`src/rtl/alu_share_arbiter.sv`:
```
// alu_share_arbiter: one rv32i ALU shared by two valid/ready requesters with 1-cycle registered responses
package alu_share_arbiter_pkg;
  typedef enum logic [4:0] {
    ALU_NOP  = 5'd0,
    ALU_ADD  = 5'd1,
    ALU_SUB  = 5'd2,
    ALU_SLL  = 5'd3,
    ALU_SLT  = 5'd4,
    ALU_SLTU = 5'd5,
    ALU_XOR  = 5'd6,
    ALU_SRL  = 5'd7,
    ALU_SRA  = 5'd8,
    ALU_OR   = 5'd9,
    ALU_AND  = 5'd10,
    ALU_BEQ  = 5'd11,
    ALU_BNE  = 5'd12,
    ALU_BLT  = 5'd13,
    ALU_BGE  = 5'd14,
    ALU_BLTU = 5'd15,
    ALU_BGEU = 5'd16,
    ALU_JALR = 5'd17
  } alu_op_e;
  typedef enum logic [1:0] {
    BRANCH_NONE     = 2'd0,
    BRANCH_RELATIVE = 2'd1,
    BRANCH_ABSOLUTE = 2'd2
  } branch_type_e;
endpackage

module alu_share_alu
  import alu_share_arbiter_pkg::*;
(
  input  alu_op_e      op_i,
  input  logic [31:0]  d1_i,
  input  logic [31:0]  d2_i,
  output logic [31:0]  result_o,
  output branch_type_e branch_o
);
  logic lt, ltu, eq;
  assign lt  = $signed(d1_i) < $signed(d2_i);
  assign ltu = d1_i < d2_i;
  assign eq  = d1_i == d2_i;
  always_comb begin
    result_o = '0;
    branch_o = BRANCH_NONE;
    case (op_i)
      ALU_ADD:  result_o = d1_i + d2_i;
      ALU_SUB:  result_o = d1_i - d2_i;
      ALU_SLL:  result_o = d1_i << d2_i[4:0];
      ALU_SLT:  result_o = {31'b0, lt};
      ALU_SLTU: result_o = {31'b0, ltu};
      ALU_XOR:  result_o = d1_i ^ d2_i;
      ALU_SRL:  result_o = d1_i >> d2_i[4:0];
      ALU_SRA:  result_o = $signed(d1_i) >>> d2_i[4:0];
      ALU_OR:   result_o = d1_i | d2_i;
      ALU_AND:  result_o = d1_i & d2_i;
      ALU_BEQ:  branch_o = eq   ? BRANCH_RELATIVE : BRANCH_NONE;
      ALU_BNE:  branch_o = !eq  ? BRANCH_RELATIVE : BRANCH_NONE;
      ALU_BLT:  branch_o = lt   ? BRANCH_RELATIVE : BRANCH_NONE;
      ALU_BGE:  branch_o = !lt  ? BRANCH_RELATIVE : BRANCH_NONE;
      ALU_BLTU: branch_o = ltu  ? BRANCH_RELATIVE : BRANCH_NONE;
      ALU_BGEU: branch_o = !ltu ? BRANCH_RELATIVE : BRANCH_NONE;
      ALU_JALR: begin
        result_o = (d1_i + d2_i) & ~32'd1;
        branch_o = BRANCH_ABSOLUTE;
      end
      default: ;
    endcase
  end
endmodule

module alu_share_arbiter
  import alu_share_arbiter_pkg::*;
#(
  parameter bit FIXED_PRIORITY = 1'b0
) (
  input  logic         clk,
  input  logic         rst,
  input  logic         req0_valid,
  output logic         req0_ready,
  input  logic [31:0]  req0_data1,
  input  logic [31:0]  req0_data2,
  input  alu_op_e      req0_op,
  output logic         rsp0_valid,
  input  logic         rsp0_ready,
  output logic [31:0]  rsp0_result,
  output branch_type_e rsp0_branch,
  input  logic         req1_valid,
  output logic         req1_ready,
  input  logic [31:0]  req1_data1,
  input  logic [31:0]  req1_data2,
  input  alu_op_e      req1_op,
  output logic         rsp1_valid,
  input  logic         rsp1_ready,
  output logic [31:0]  rsp1_result,
  output branch_type_e rsp1_branch,
  output logic         busy
);
  logic         elig0, elig1, grant0, grant1;
  logic         fav_q, fav_d;
  logic         rsp0_valid_q, rsp0_valid_d, rsp1_valid_q, rsp1_valid_d;
  logic [31:0]  rsp0_result_q, rsp0_result_d, rsp1_result_q, rsp1_result_d;
  branch_type_e rsp0_branch_q, rsp0_branch_d, rsp1_branch_q, rsp1_branch_d;
  alu_op_e      alu_op;
  logic [31:0]  alu_d1, alu_d2, alu_result;
  branch_type_e alu_branch;
  // a port may issue only if its response slot is empty or draining this cycle
  assign elig0  = req0_valid && (!rsp0_valid_q || rsp0_ready);
  assign elig1  = req1_valid && (!rsp1_valid_q || rsp1_ready);
  assign grant0 = !rst && elig0 && (!elig1 || FIXED_PRIORITY || !fav_q);
  assign grant1 = !rst && elig1 && !grant0;
  assign req0_ready = grant0;
  assign req1_ready = grant1;
  assign alu_op = grant0 ? req0_op    : grant1 ? req1_op    : ALU_NOP;
  assign alu_d1 = grant0 ? req0_data1 : grant1 ? req1_data1 : '0;
  assign alu_d2 = grant0 ? req0_data2 : grant1 ? req1_data2 : '0;
  alu_share_alu u_alu (
    .op_i     (alu_op),
    .d1_i     (alu_d1),
    .d2_i     (alu_d2),
    .result_o (alu_result),
    .branch_o (alu_branch)
  );
  assign fav_d         = grant0 ? 1'b1 : grant1 ? 1'b0 : fav_q;
  assign rsp0_valid_d  = grant0 || (rsp0_valid_q && !rsp0_ready);
  assign rsp1_valid_d  = grant1 || (rsp1_valid_q && !rsp1_ready);
  assign rsp0_result_d = grant0 ? alu_result : rsp0_result_q;
  assign rsp1_result_d = grant1 ? alu_result : rsp1_result_q;
  assign rsp0_branch_d = grant0 ? alu_branch : rsp0_branch_q;
  assign rsp1_branch_d = grant1 ? alu_branch : rsp1_branch_q;
  always_ff @(posedge clk) begin
    if (rst) begin
      fav_q         <= 1'b0;
      rsp0_valid_q  <= 1'b0;
      rsp1_valid_q  <= 1'b0;
      rsp0_result_q <= '0;
      rsp1_result_q <= '0;
      rsp0_branch_q <= BRANCH_NONE;
      rsp1_branch_q <= BRANCH_NONE;
    end else begin
      fav_q         <= fav_d;
      rsp0_valid_q  <= rsp0_valid_d;
      rsp1_valid_q  <= rsp1_valid_d;
      rsp0_result_q <= rsp0_result_d;
      rsp1_result_q <= rsp1_result_d;
      rsp0_branch_q <= rsp0_branch_d;
      rsp1_branch_q <= rsp1_branch_d;
    end
  end
  assign rsp0_valid  = rsp0_valid_q;
  assign rsp1_valid  = rsp1_valid_q;
  assign rsp0_result = rsp0_result_q;
  assign rsp1_result = rsp1_result_q;
  assign rsp0_branch = rsp0_branch_q;
  assign rsp1_branch = rsp1_branch_q;
  assign busy        = rsp0_valid_q || rsp1_valid_q;
endmodule

```
`config.mk`:
```
export PLATFORM = asap7
export DESIGN_NAME = alu_share_arbiter
export DESIGN_NICKNAME = d
export VERILOG_FILES = /design/src/rtl/alu_share_arbiter.sv
export SDC_FILE = /design/constraint.sdc
export NUM_CORES = 1
export LEC_CHECK = 0
export BUFFER_PORTS_ARGS = -buffer_cell BUFx2_ASAP7_75t_R
export CAP_MARGIN = 30
export CORE_ASPECT_RATIO = 0.9
export CORE_MARGIN = 2
export CORE_UTILIZATION = 45
export CORNER = TC
export CTS_CLUSTER_SIZE = 16
export DETAILED_ROUTE_END_ITERATION = 12
export GPL_ROUTABILITY_DRIVEN = 1
export GPL_TIMING_DRIVEN = 0
export PLACE_DENSITY = 0.75
export SKIP_CTS_REPAIR_TIMING = 1
export SLEW_MARGIN = 20
export SYNTH_ARGS = -nofsm -noshare
export SYNTH_HDL_FRONTEND = slang
export SYNTH_SLANG_ARGS = --single-unit
```
`constraint.sdc`:
```
# times in ps, capacitances in fF
create_clock -name clk -period 740 [get_ports clk]
set_input_delay 37 -clock clk [delete_from_list [all_inputs] [get_ports clk]]
set_output_delay 37 -clock clk [all_outputs]
set_load 1 [all_outputs]
```
# Word level (Yosys, flattened, before mapping)
# Index checks and enable logic that the tools add are counted.
[word_totals]
regBits = 71
inputBits = 144
output_inout_bits = 73
[classes]
addsub = 2
n_lt_le_gt_ge = 2
n_eq_ne = 18
n_shift = 3
mux = 16
bitwise_logic = 3
n_reduce_logical = 23
[op_table]
columns = ["op", "n"]
rows = [
  ["32-bit case mux with 11 select lines", 1],
  ["32-bit 2-to-1 mux", 4],
  ["32-bit less-than comparator", 2],
  ["5-bit by 4-bit == test with 1-bit output, second input constant", 8],
  ["32-bit adder", 1],
  ["32-bit bitwise AND", 1],
  ["32-bit == test", 1],
  ["32-bit OR", 1],
  ["32-bit by 5-bit << shifter with 32-bit output", 1],
  ["32-bit by 5-bit >> shifter with 32-bit output", 1],
  ["32-bit by 5-bit >>> shifter with 32-bit output", 1],
  ["32-bit subtractor", 1],
  ["32-bit bitwise XOR", 1],
  ["5-bit by 3-bit == test with 1-bit output, second input constant", 4],
  ["2-bit case mux with 7 select lines", 1],
  ["5-bit by 2-bit == test with 1-bit output, second input constant", 2],
  ["5-bit == test, second input constant", 2],
  ["5-bit 2-to-1 mux", 2],
  ["1-bit logical AND", 8],
  ["1-bit logical NOT", 8],
  ["1-bit 2-to-1 mux", 8],
  ["1-bit logical OR", 6],
  ["5-bit by 1-bit == test with 1-bit output, second input constant", 1],
  ["2-bit nonzero test", 1],
]

# Longest topological paths before layout
# Gate-level depths: netlist of the first run.
[logic_depth]
ltp_word = 13
ltp_mapped = 21
ltp_nobuf = 16

# Modules after synthesis
# A second synthesis of the first run with hierarchy kept.
[hier_totals]
hier_cells = 1941
area_unflattened_um2 = 205.301
[by_module_without_submodules]
columns = ["mod", "instances", "cells_per_inst", "area_per_inst_um2", "seq_area_each_um2"]
rows = [
  ["alu_share_alu", 1, 1498, 151.647, 0.000],
  ["alu_share_arbiter", 1, 443, 53.654, 20.704],
]

# Worst setup path before layout of the first run
# OpenSTA, ideal clock, no wires.
[synth_path]
kind = "register -> register"
start = "register rsp1_valid_q, in the netlist rsp1_valid"
end = "register rsp1_branch_q[0], in the netlist rsp1_branch[0]"
setup_time_ps = 5.7
arrival_ps = 610.4
slack_ps = 123.8
stages_incl_launch_ff = 20
n_path_buf = 4
path_cell_list = "DFFHQNx1 OA21x2 NAND2x2 BUFx3 AO21x1 NAND2x2 INVx2 BUFx3 BUFx2 BUFx3 FAx1 AND5x1 OR3x1 OA211x2 OA221x2 OR3x1 OA21x2 AND3x1 OR5x1 OA21x2"
[synth_between]
elab_chain_cells = 13
word_cells_on_any_way = 32
classes_between = "2 x order compare; 8 x eq/ne; 13 x mux; 9 x reduce/logical"
[synth_rtl]
columns = ["element", "line_no", "rtl"]
rows = [
  ["from (decl)", "101", "logic rsp0_valid_q, rsp0_valid_d, rsp1_valid_q, rsp1_valid_d;"],
  ["from (signal assigned)", "143", "rsp1_valid_q <= rsp1_valid_d;"],
  ["1-bit logical NOT *", "109", "assign elig1 = req1_valid && (!rsp1_valid_q || rsp1_ready);"],
  ["1-bit logical OR *", "109", ""],
  ["1-bit logical AND *", "109", ""],
  ["1-bit logical NOT", "110", "assign grant0 = !rst && elig0 && (!elig1 || FIXED_PRIORITY || !fav_q);"],
  ["1-bit logical OR", "110", ""],
  ["1-bit logical AND", "110", ""],
  ["1-bit logical NOT", "111", "assign grant1 = !rst && elig1 && !grant0;"],
  ["1-bit logical AND", "111", ""],
  ["32-bit 2-to-1 mux, on equally long branches (2 in series)", "115, 116", ""],
  ["32-bit less-than comparator (tied with other cells)", "41", "assign ltu = d1_i < d2_i;"],
  ["1-bit 2-to-1 mux (tied with other cells)", "62", "ALU_BGEU: branch_o = !ltu ? BRANCH_RELATIVE : BRANCH_NONE;"],
  ["2-bit case mux with 7 select lines", "46", "case (op_i)"],
  ["to (signal assigned)", "147", "rsp1_branch_q <= rsp1_branch_d;"],
  ["to (decl)", "103", "branch_type_e rsp0_branch_q, rsp0_branch_d, rsp1_branch_q, rsp1_branch_d;"],
]
# Every way passes the cells marked *; elsewhere a longest branch is shown, timed or not.
# A chain may end at the register's enable or synchronous reset.

# Worst setup path after layout of the first run
[layout_path]
start = "register rsp0_valid_q, in the netlist rsp0_valid"
end = "register rsp1_result_q[30], in the netlist rsp1_result[30]"
[layout_between]
elab_chain_cells = 11
word_cells_on_any_way = 33
classes_between = "2 x add/sub; 11 x eq/ne; 3 x shift; 7 x mux; 3 x bitwise; 7 x reduce/logical"
[layout_rtl]
columns = ["element", "line_no", "rtl"]
rows = [
  ["from (decl)", "101", ""],
  ["from (signal assigned)", "142", "rsp0_valid_q <= rsp0_valid_d;"],
  ["1-bit logical NOT *", "108", "assign elig0 = req0_valid && (!rsp0_valid_q || rsp0_ready);"],
  ["1-bit logical OR *", "108", ""],
  ["1-bit logical AND *", "108", ""],
  ["1-bit logical AND * (2 in series)", "110", ""],
  ["1-bit logical NOT", "111", ""],
  ["1-bit logical AND", "111", ""],
  ["32-bit 2-to-1 mux (tied with other cells) (2 in series)", "115", "assign alu_d1 = grant0 ? req0_data1 : grant1 ? req1_data1 : '0;"],
  ["32-bit adder (tied with other cells)", "47, 64", ""],
  ["32-bit case mux with 11 select lines", "46", ""],
  ["to (signal assigned)", "145", "rsp1_result_q <= rsp1_result_d;"],
  ["to (decl)", "102", "logic [31:0] rsp0_result_q, rsp0_result_d, rsp1_result_q, rsp1_result_d;"],
]
# Marks and branches as above.

==> results of run 1 <==
[cell families after synthesis]
family | count (synthesis)
buffers and inverters | 408
xor gates and xnor gates | 58
and+or+nand+nor | 850
adders and majority gates | 45
AOI/OAI and AO/OA | 1003
DFF | 71
[registers in the layout, indices dropped and copies added (netlist names)]
register,count
fav_q,1
rsp0_branch,2
rsp0_result,32
rsp0_valid,1
rsp1_branch,2
rsp1_result,32
rsp1_valid,1
[layer usage]
layer / up-vias / part of all wire, %
M3: 4953 / 38
M1: 9640 / -
M2: 14640 / 25
M5: 278 / 7.1
M6: 24 / 2.6
M7: - / 0.38
M4: 1126 / 27
[final cells by class]
cell class,instances,share of cell area [%]
multi-input combinational,1956,74.84
sequential,71,7.436
buffer,212,6.028
timing repair buffer,216,5.657
inverter,195,3.093
tap,164,1.716
clock buffer,14,1.177
clock inverter,2,0.05233
[through the flow]
stage / setup slack [ps] / util [%]
after global placement: 6.673 / 49.70
after global routing: 6.038 / 50.33
final: 5.635 / 50.33
after floorplan: 123.8 / -
after detailed placement: 2.619 / 49.70
after CTS: -2.121 / 50.32
[power breakdown]
part	internal [mW]	switching [mW]	total, mW
Combinational	0.227	0.301	0.529
Clock	0.0902	0.0478	0.138
Sequential	0.129	0.00392	0.133
[worst min-delay path: cells and delay by family]
family / cells / cell delay [ps]
AOI/OAI and AO/OA: 1 / 26
buffers and inverters: 1 / 16
and+or+nand+nor: 1 / 16
[cell usage after synthesis (all sizes together), types with 5 or more instances]
master / n / area [um^2]
NAND2: 101 / 9.010
AND5: 11 / 1.283
AO211: 8 / 1.866
OA33: 6 / 0.8748
AOI22: 26 / 3.791
OR3: 136 / 11.91
AOI211: 13 / 2.274
AO221: 91 / 13.27
MAJ: 44 / 5.774
OR4: 102 / 10.41
OR2: 79 / 6.911
AOI221: 6 / 1.225
OAI21: 38 / 4.432
OR5: 10 / 1.166
XNOR2: 35 / 5.613
AO22: 12 / 1.575
AO32: 23 / 2.683
OA21: 175 / 17.86
AOI21: 75 / 8.748
OA22: 29 / 4.228
AND2: 136 / 12.07
NAND3: 9 / 1.443
OA211: 178 / 20.76
AO21: 301 / 26.36
INV: 195 / 8.617
NOR2: 53 / 4.695
AND3: 146 / 12.79
AO31: 5 / 1.166
DFFHQN: 71 / 20.70
AND4: 63 / 6.430
BUF: 213 / 16.87
XOR2: 23 / 3.732
[path summary, 6_finish.rpt]
kind                                                      to  slack (ps)  cells past startpoint
worst max-delay path            rsp1_result[30]$_SDFFE_PP0P_           6                     16
worst max register to register  rsp1_result[30]$_SDFFE_PP0P_           6                     16
worst min register to register   rsp0_result[2]$_SDFFE_PP0P_          62                      1
worst min-delay path                   rsp0_valid$_SDFF_PP0_          25                      3
[cells in the final DEF, fill, tap and decap left out, types with 6 or more instances in the layout]
| master | netlist | layout |
|---|---|---|
| BUFx16f | 0 | 8 |
| NOR2x1 | 52 | 51 |
| OA33x2 | 6 | 6 |
| AO21x1 | 299 | 299 |
| AND4x1 | 63 | 63 |
| AO221x1 | 91 | 91 |
| AOI21x1 | 75 | 75 |
| NAND3x1 | 9 | 9 |
| INVx1 | 191 | 191 |
| OA211x2 | 178 | 178 |
| OR2x2 | 79 | 79 |
| OA22x2 | 29 | 29 |
| BUFx3 | 29 | 30 |
| AND5x1 | 11 | 11 |
| OA21x2 | 175 | 175 |
| NAND2x1 | 98 | 98 |
| OR3x1 | 135 | 135 |
| BUFx2 | 173 | 388 |
| XNOR2x2 | 35 | 35 |
| OAI21x1 | 38 | 38 |
| AO32x1 | 23 | 23 |
| OR5x1 | 10 | 10 |
| BUFx4f | 4 | 8 |
| AOI221x1 | 6 | 6 |
| MAJx2 | 44 | 44 |
| AOI22x1 | 26 | 26 |
| OR4x1 | 102 | 102 |
| AOI211x1 | 13 | 13 |
| XOR2x2 | 20 | 20 |
| AO211x2 | 8 | 8 |
| AND3x1 | 145 | 145 |
| AO22x1 | 12 | 12 |
| DFFHQNx1 | 71 | 70 |
| AND2x2 | 133 | 133 |
==> metrics, run 1 <==
status=completed; layout cell share with drive strength beyond 1=44.49%; drt total wl=12160 um; Unique masters post-synth=52; DR pass1 iterations=6; clk buf depth=2; PortBufs=215; Syn Inst Count=2435; # rows=82; pin count of the biggest net entering global routing=12; height of the chip=26.57 um; RR Startpoint=rsp0_valid$_SDFF_PP0_; WL M3=4605 um; RSZ-0062 raised after global routing=no; xor/xnor share of the synthesized area=3.670%; Worst path max stage delay=87 ps; GR Util M4=14.67%; achievable frequency=1362 MHz; slew margin rel.=63.95%; slowest CP cell=DFFHQNx1; wire per inst=4.298 um; final RePlAce weighted congestion=0.8335; Setup Viol. Count Final=0; GRT Residual Overflow=0; minimum clock period=734.4 ps; Iter 0 DRT Violations=1385; kind of critical path=flop to flop; grt M3 use=29.53%; Detail Route Antenna Nets=0; worst slew pin tran=115.4 ps; root buffer cell=BUFx8; multi-input logic area=208.5 um^2; DRC viols=0; Final period util=99.24%; total of max-cap violations=0; I/O pin count=217; Leak Pwr=269.2 nW; CTS tree=built; initial core utilization=46.00%; Compound-Gate Fraction of Synth Area=44.92%; Worst-Skew Late Latency=60 ps; first-pass GRT wire length=16390 um; syn_nets=2580; startpoint types=flop; Simple-Gate Fraction of Synth Area=30.93%; number of placed cells counting well taps=2814; core area=553.5 um^2; crit path max fanout=10; main combinational cell family by area after synthesis=compound AO/OA/AOI/OAI gates; Sink Count=71; Die ar.=772.5 um^2; clock transition at the registers of the reported paths=11 ps; via count of the first global-routing pass=25070; gr usage total=17.45%; Worst Setup End Kind=flop; Reg area=20.72 um^2; total number of vias=30670; CP required=793 ps; Cell Count, Final, Fillers Out=2830; crit-path leading delay family=compound AO/OA/AOI/OAI gates; yosys warns=1; Setup crit start=rsp0_valid$_SDFF_PP0_; hpwl dp=10130 um; Fin. Hold Viols=0; WL M2=3060 um; Hold Path Class=input pin to flop; Pwr Density=2872 nW/um^2; final hold slack=24.76 ps; synthesized area=254.7 um^2; dpl cell area=275.1 um^2; GR peak layer=M2; asr flop ratio synth=0%; vias per cell=10.84; fin. max-slew vios=0; #FFs+latches synth=71; adder-cell share of the synthesized area=2.347%; Die Span X=29.08 um; Post-layout nets=2806; worst clock skew=4.418 ps; critical path cell sequence=NOR2x2, OR3x2, BUFx3, OA211x2, AOI21x1, INVx3, FAx1, AND5x1, OR3x1, OA33x2, OAI21x1, AOI21x1, AOI211x1, OR4x1, AO21x1, OA21x2; total power=0.8003 mW; Worst EP arrival=787 ps; most used cell, CP=AOI21x1; crit path buf inv count=2; post-route cell area=278.6 um^2; diode count=0; Synth Area per Inst=0.1046 um^2; CTS buffer count=9; Fillers=2945; setup_tns=0 ps; M4 routed WL=3271 um; worst hold path startpoint=rsp0_ready; maximum vdd drop=1807 uV; ys flop type=DFFHQNx1; H-Tree Level Count=3; Layout area overhead=9.413%; M2 global-route usage=34.88%; post-synthesis sequential area ratio=8.130%
No activity file was read; power rests on OpenSTA's default activity.
==> run 2, diff against run 1 <==
--- a/config.mk
+++ b/config.mk
@@ -9,13 +9,13 @@
 export CAP_MARGIN = 30
 export CORE_ASPECT_RATIO = 0.9
 export CORE_MARGIN = 2
-export CORE_UTILIZATION = 45
+export CORE_UTILIZATION = 60
 export CORNER = TC
 export CTS_CLUSTER_SIZE = 16
 export DETAILED_ROUTE_END_ITERATION = 12
 export GPL_ROUTABILITY_DRIVEN = 1
 export GPL_TIMING_DRIVEN = 0
-export PLACE_DENSITY = 0.75
+export PLACE_DENSITY = 0.87
 export SKIP_CTS_REPAIR_TIMING = 1
 export SLEW_MARGIN = 20
 export SYNTH_ARGS = -nofsm -noshare
==> run 2 against run 1 <==
Net effect: non-clock buffer count is 1 lower; cell count fell by 0.81%; critical path depth up 2; design area fell by 0.20%; clock skew shrank 0.064 ps; global-route usage is 3.4 points higher; sequential power about the same; count of clock-buffer cells in the layout shrank 2; combinational power down 1%; routed wire length down 6.2%; critical path type unchanged; highest routed layer unchanged.
==> metrics, run 2 (synthesis gave the netlist of run 1 again) <==
Detail Route Antenna Nets=0; CTS buffer count=9; Worst Setup End Kind=flop; Final period util=96.99%; number of placed cells counting well taps=2792; diode count=0; Worst-Skew Late Latency=60 ps; total power=0.8027 mW; final hold slack=26.16 ps; layout cell share with drive strength beyond 1=44.47%; Worst EP arrival=771 ps; CTS tree=built; dpl cell area=274.5 um^2; DR pass1 iterations=5; setup_tns=0 ps; total number of vias=30310; PnR worst setup slack=22.31 ps; Die ar.=605.4 um^2; Post-layout nets=2805; PortBufs=215; Cell Count, Final, Fillers Out=2807; GRT Residual Overflow=0; startpoint types=flop; Hold Path Class=input pin to flop; pin count of the biggest net entering global routing=13; H-Tree Level Count=3; maximum vdd drop=5183 uV; vias per cell=10.80; status=completed; DRC viols=0; # rows=71; drt total wl=11400 um; Fin. Hold Viols=0; Setup Viol. Count Final=0; Layout area overhead=9.195%; final RePlAce weighted congestion=0.8091; Fillers=2157; via count of the first global-routing pass=25320; slew margin rel.=66.47%; leading cell type in the layout, fill and taps excluded=BUFx2; core area=415.1 um^2; worst slew pin tran=107.3 ps; root buffer cell=BUFx8; I/O pin count=217; DP Worst Slack=17.68 ps; first-pass GRT wire length=15630 um; CP required=793 ps; commonest non-fill, non-tap cells in the layout=BUFx2, AO21x1, INVx1; Leak Pwr=269.5 nW; minimum clock period=717.7 ps; crit path max fanout=19; clk buf depth=2; Die Span X=25.72 um; fin. max-slew vios=0; hpwl dp=9541 um; total of max-cap violations=0; final core utilization=66.99%; initial core utilization=61.35%; Sink Count=71; wire per inst=4.062 um; height of the chip=23.54 um; Iter 0 DRT Violations=1544; achievable frequency=1393 MHz; worst clock skew=4.354 ps; Pwr Density=2887 nW/um^2; kind of critical path=flop to flop; clock transition at the registers of the reported paths=11 ps; post-route cell area=278.1 um^2; gr usage total=20.86%; RSZ-0062 raised after global routing=no
## run 2: final cells by class
class	count	area, um^2	area share (%)
clock inverters	4	0.2916	0.1049
well taps	142	4.141	1.489
clock buffers	12	3.353	1.206
inverters	195	8.617	3.099
plain buffers	212	16.80	6.040
multi-input cells	1956	208.5	74.97
flip-flops and latches	71	20.73	7.456
repair buffers	215	15.67	5.637
## run 2: final timing paths
check	from	endpoint	slack [ps]	cells after the start
max reg2reg	rsp1_valid$_SDFF_PP0_	rsp0_branch[0]$_SDFFE_PP0P_	22	18
min	rsp0_ready	rsp0_valid$_SDFF_PP0_	26	3
min reg2reg	rsp0_result[2]$_SDFFE_PP0P_	rsp0_result[2]$_SDFFE_PP0P_	60	1
max	rsp1_valid$_SDFF_PP0_	rsp0_branch[0]$_SDFFE_PP0P_	22	18
## run 2: where the power goes
group	switching, mW	internal (mW)	total (mW)
combinational	0.295	0.227	0.522
sequential	0.00399	0.129	0.133
clock	0.0502	0.0970	0.147
## run 2: metal layers
| metal | track usage, % | routed length [um] | part of all wire (%) |
|---|---|---|---|
| M6 | 2.678 | 398 | 3.5 |
| M5 | 9.095 | 992 | 8.7 |
| M7 | 1.255 | 80 | 0.70 |
| M4 | 17.22 | 3062 | 27 |
| M2 | 39.67 | 2532 | 22 |
| M3 | 35.47 | 4336 | 38 |
## run 2: critical path: stages (launching register included)
cell	delay (ps)
DFFHQNx2	78
OA21x2	41
NAND2x2	25
BUFx3	36
AO21x1	32
NAND2x2	21
INVx2	18
BUFx3	39
BUFx3	40
FAx1	39
AND5x1	33
OR3x1	44
OA211x2	49
OA221x2	43
OR3x1	39
OA21x2	27
AND3x1	18
OR5x1	48
OA21x2	29
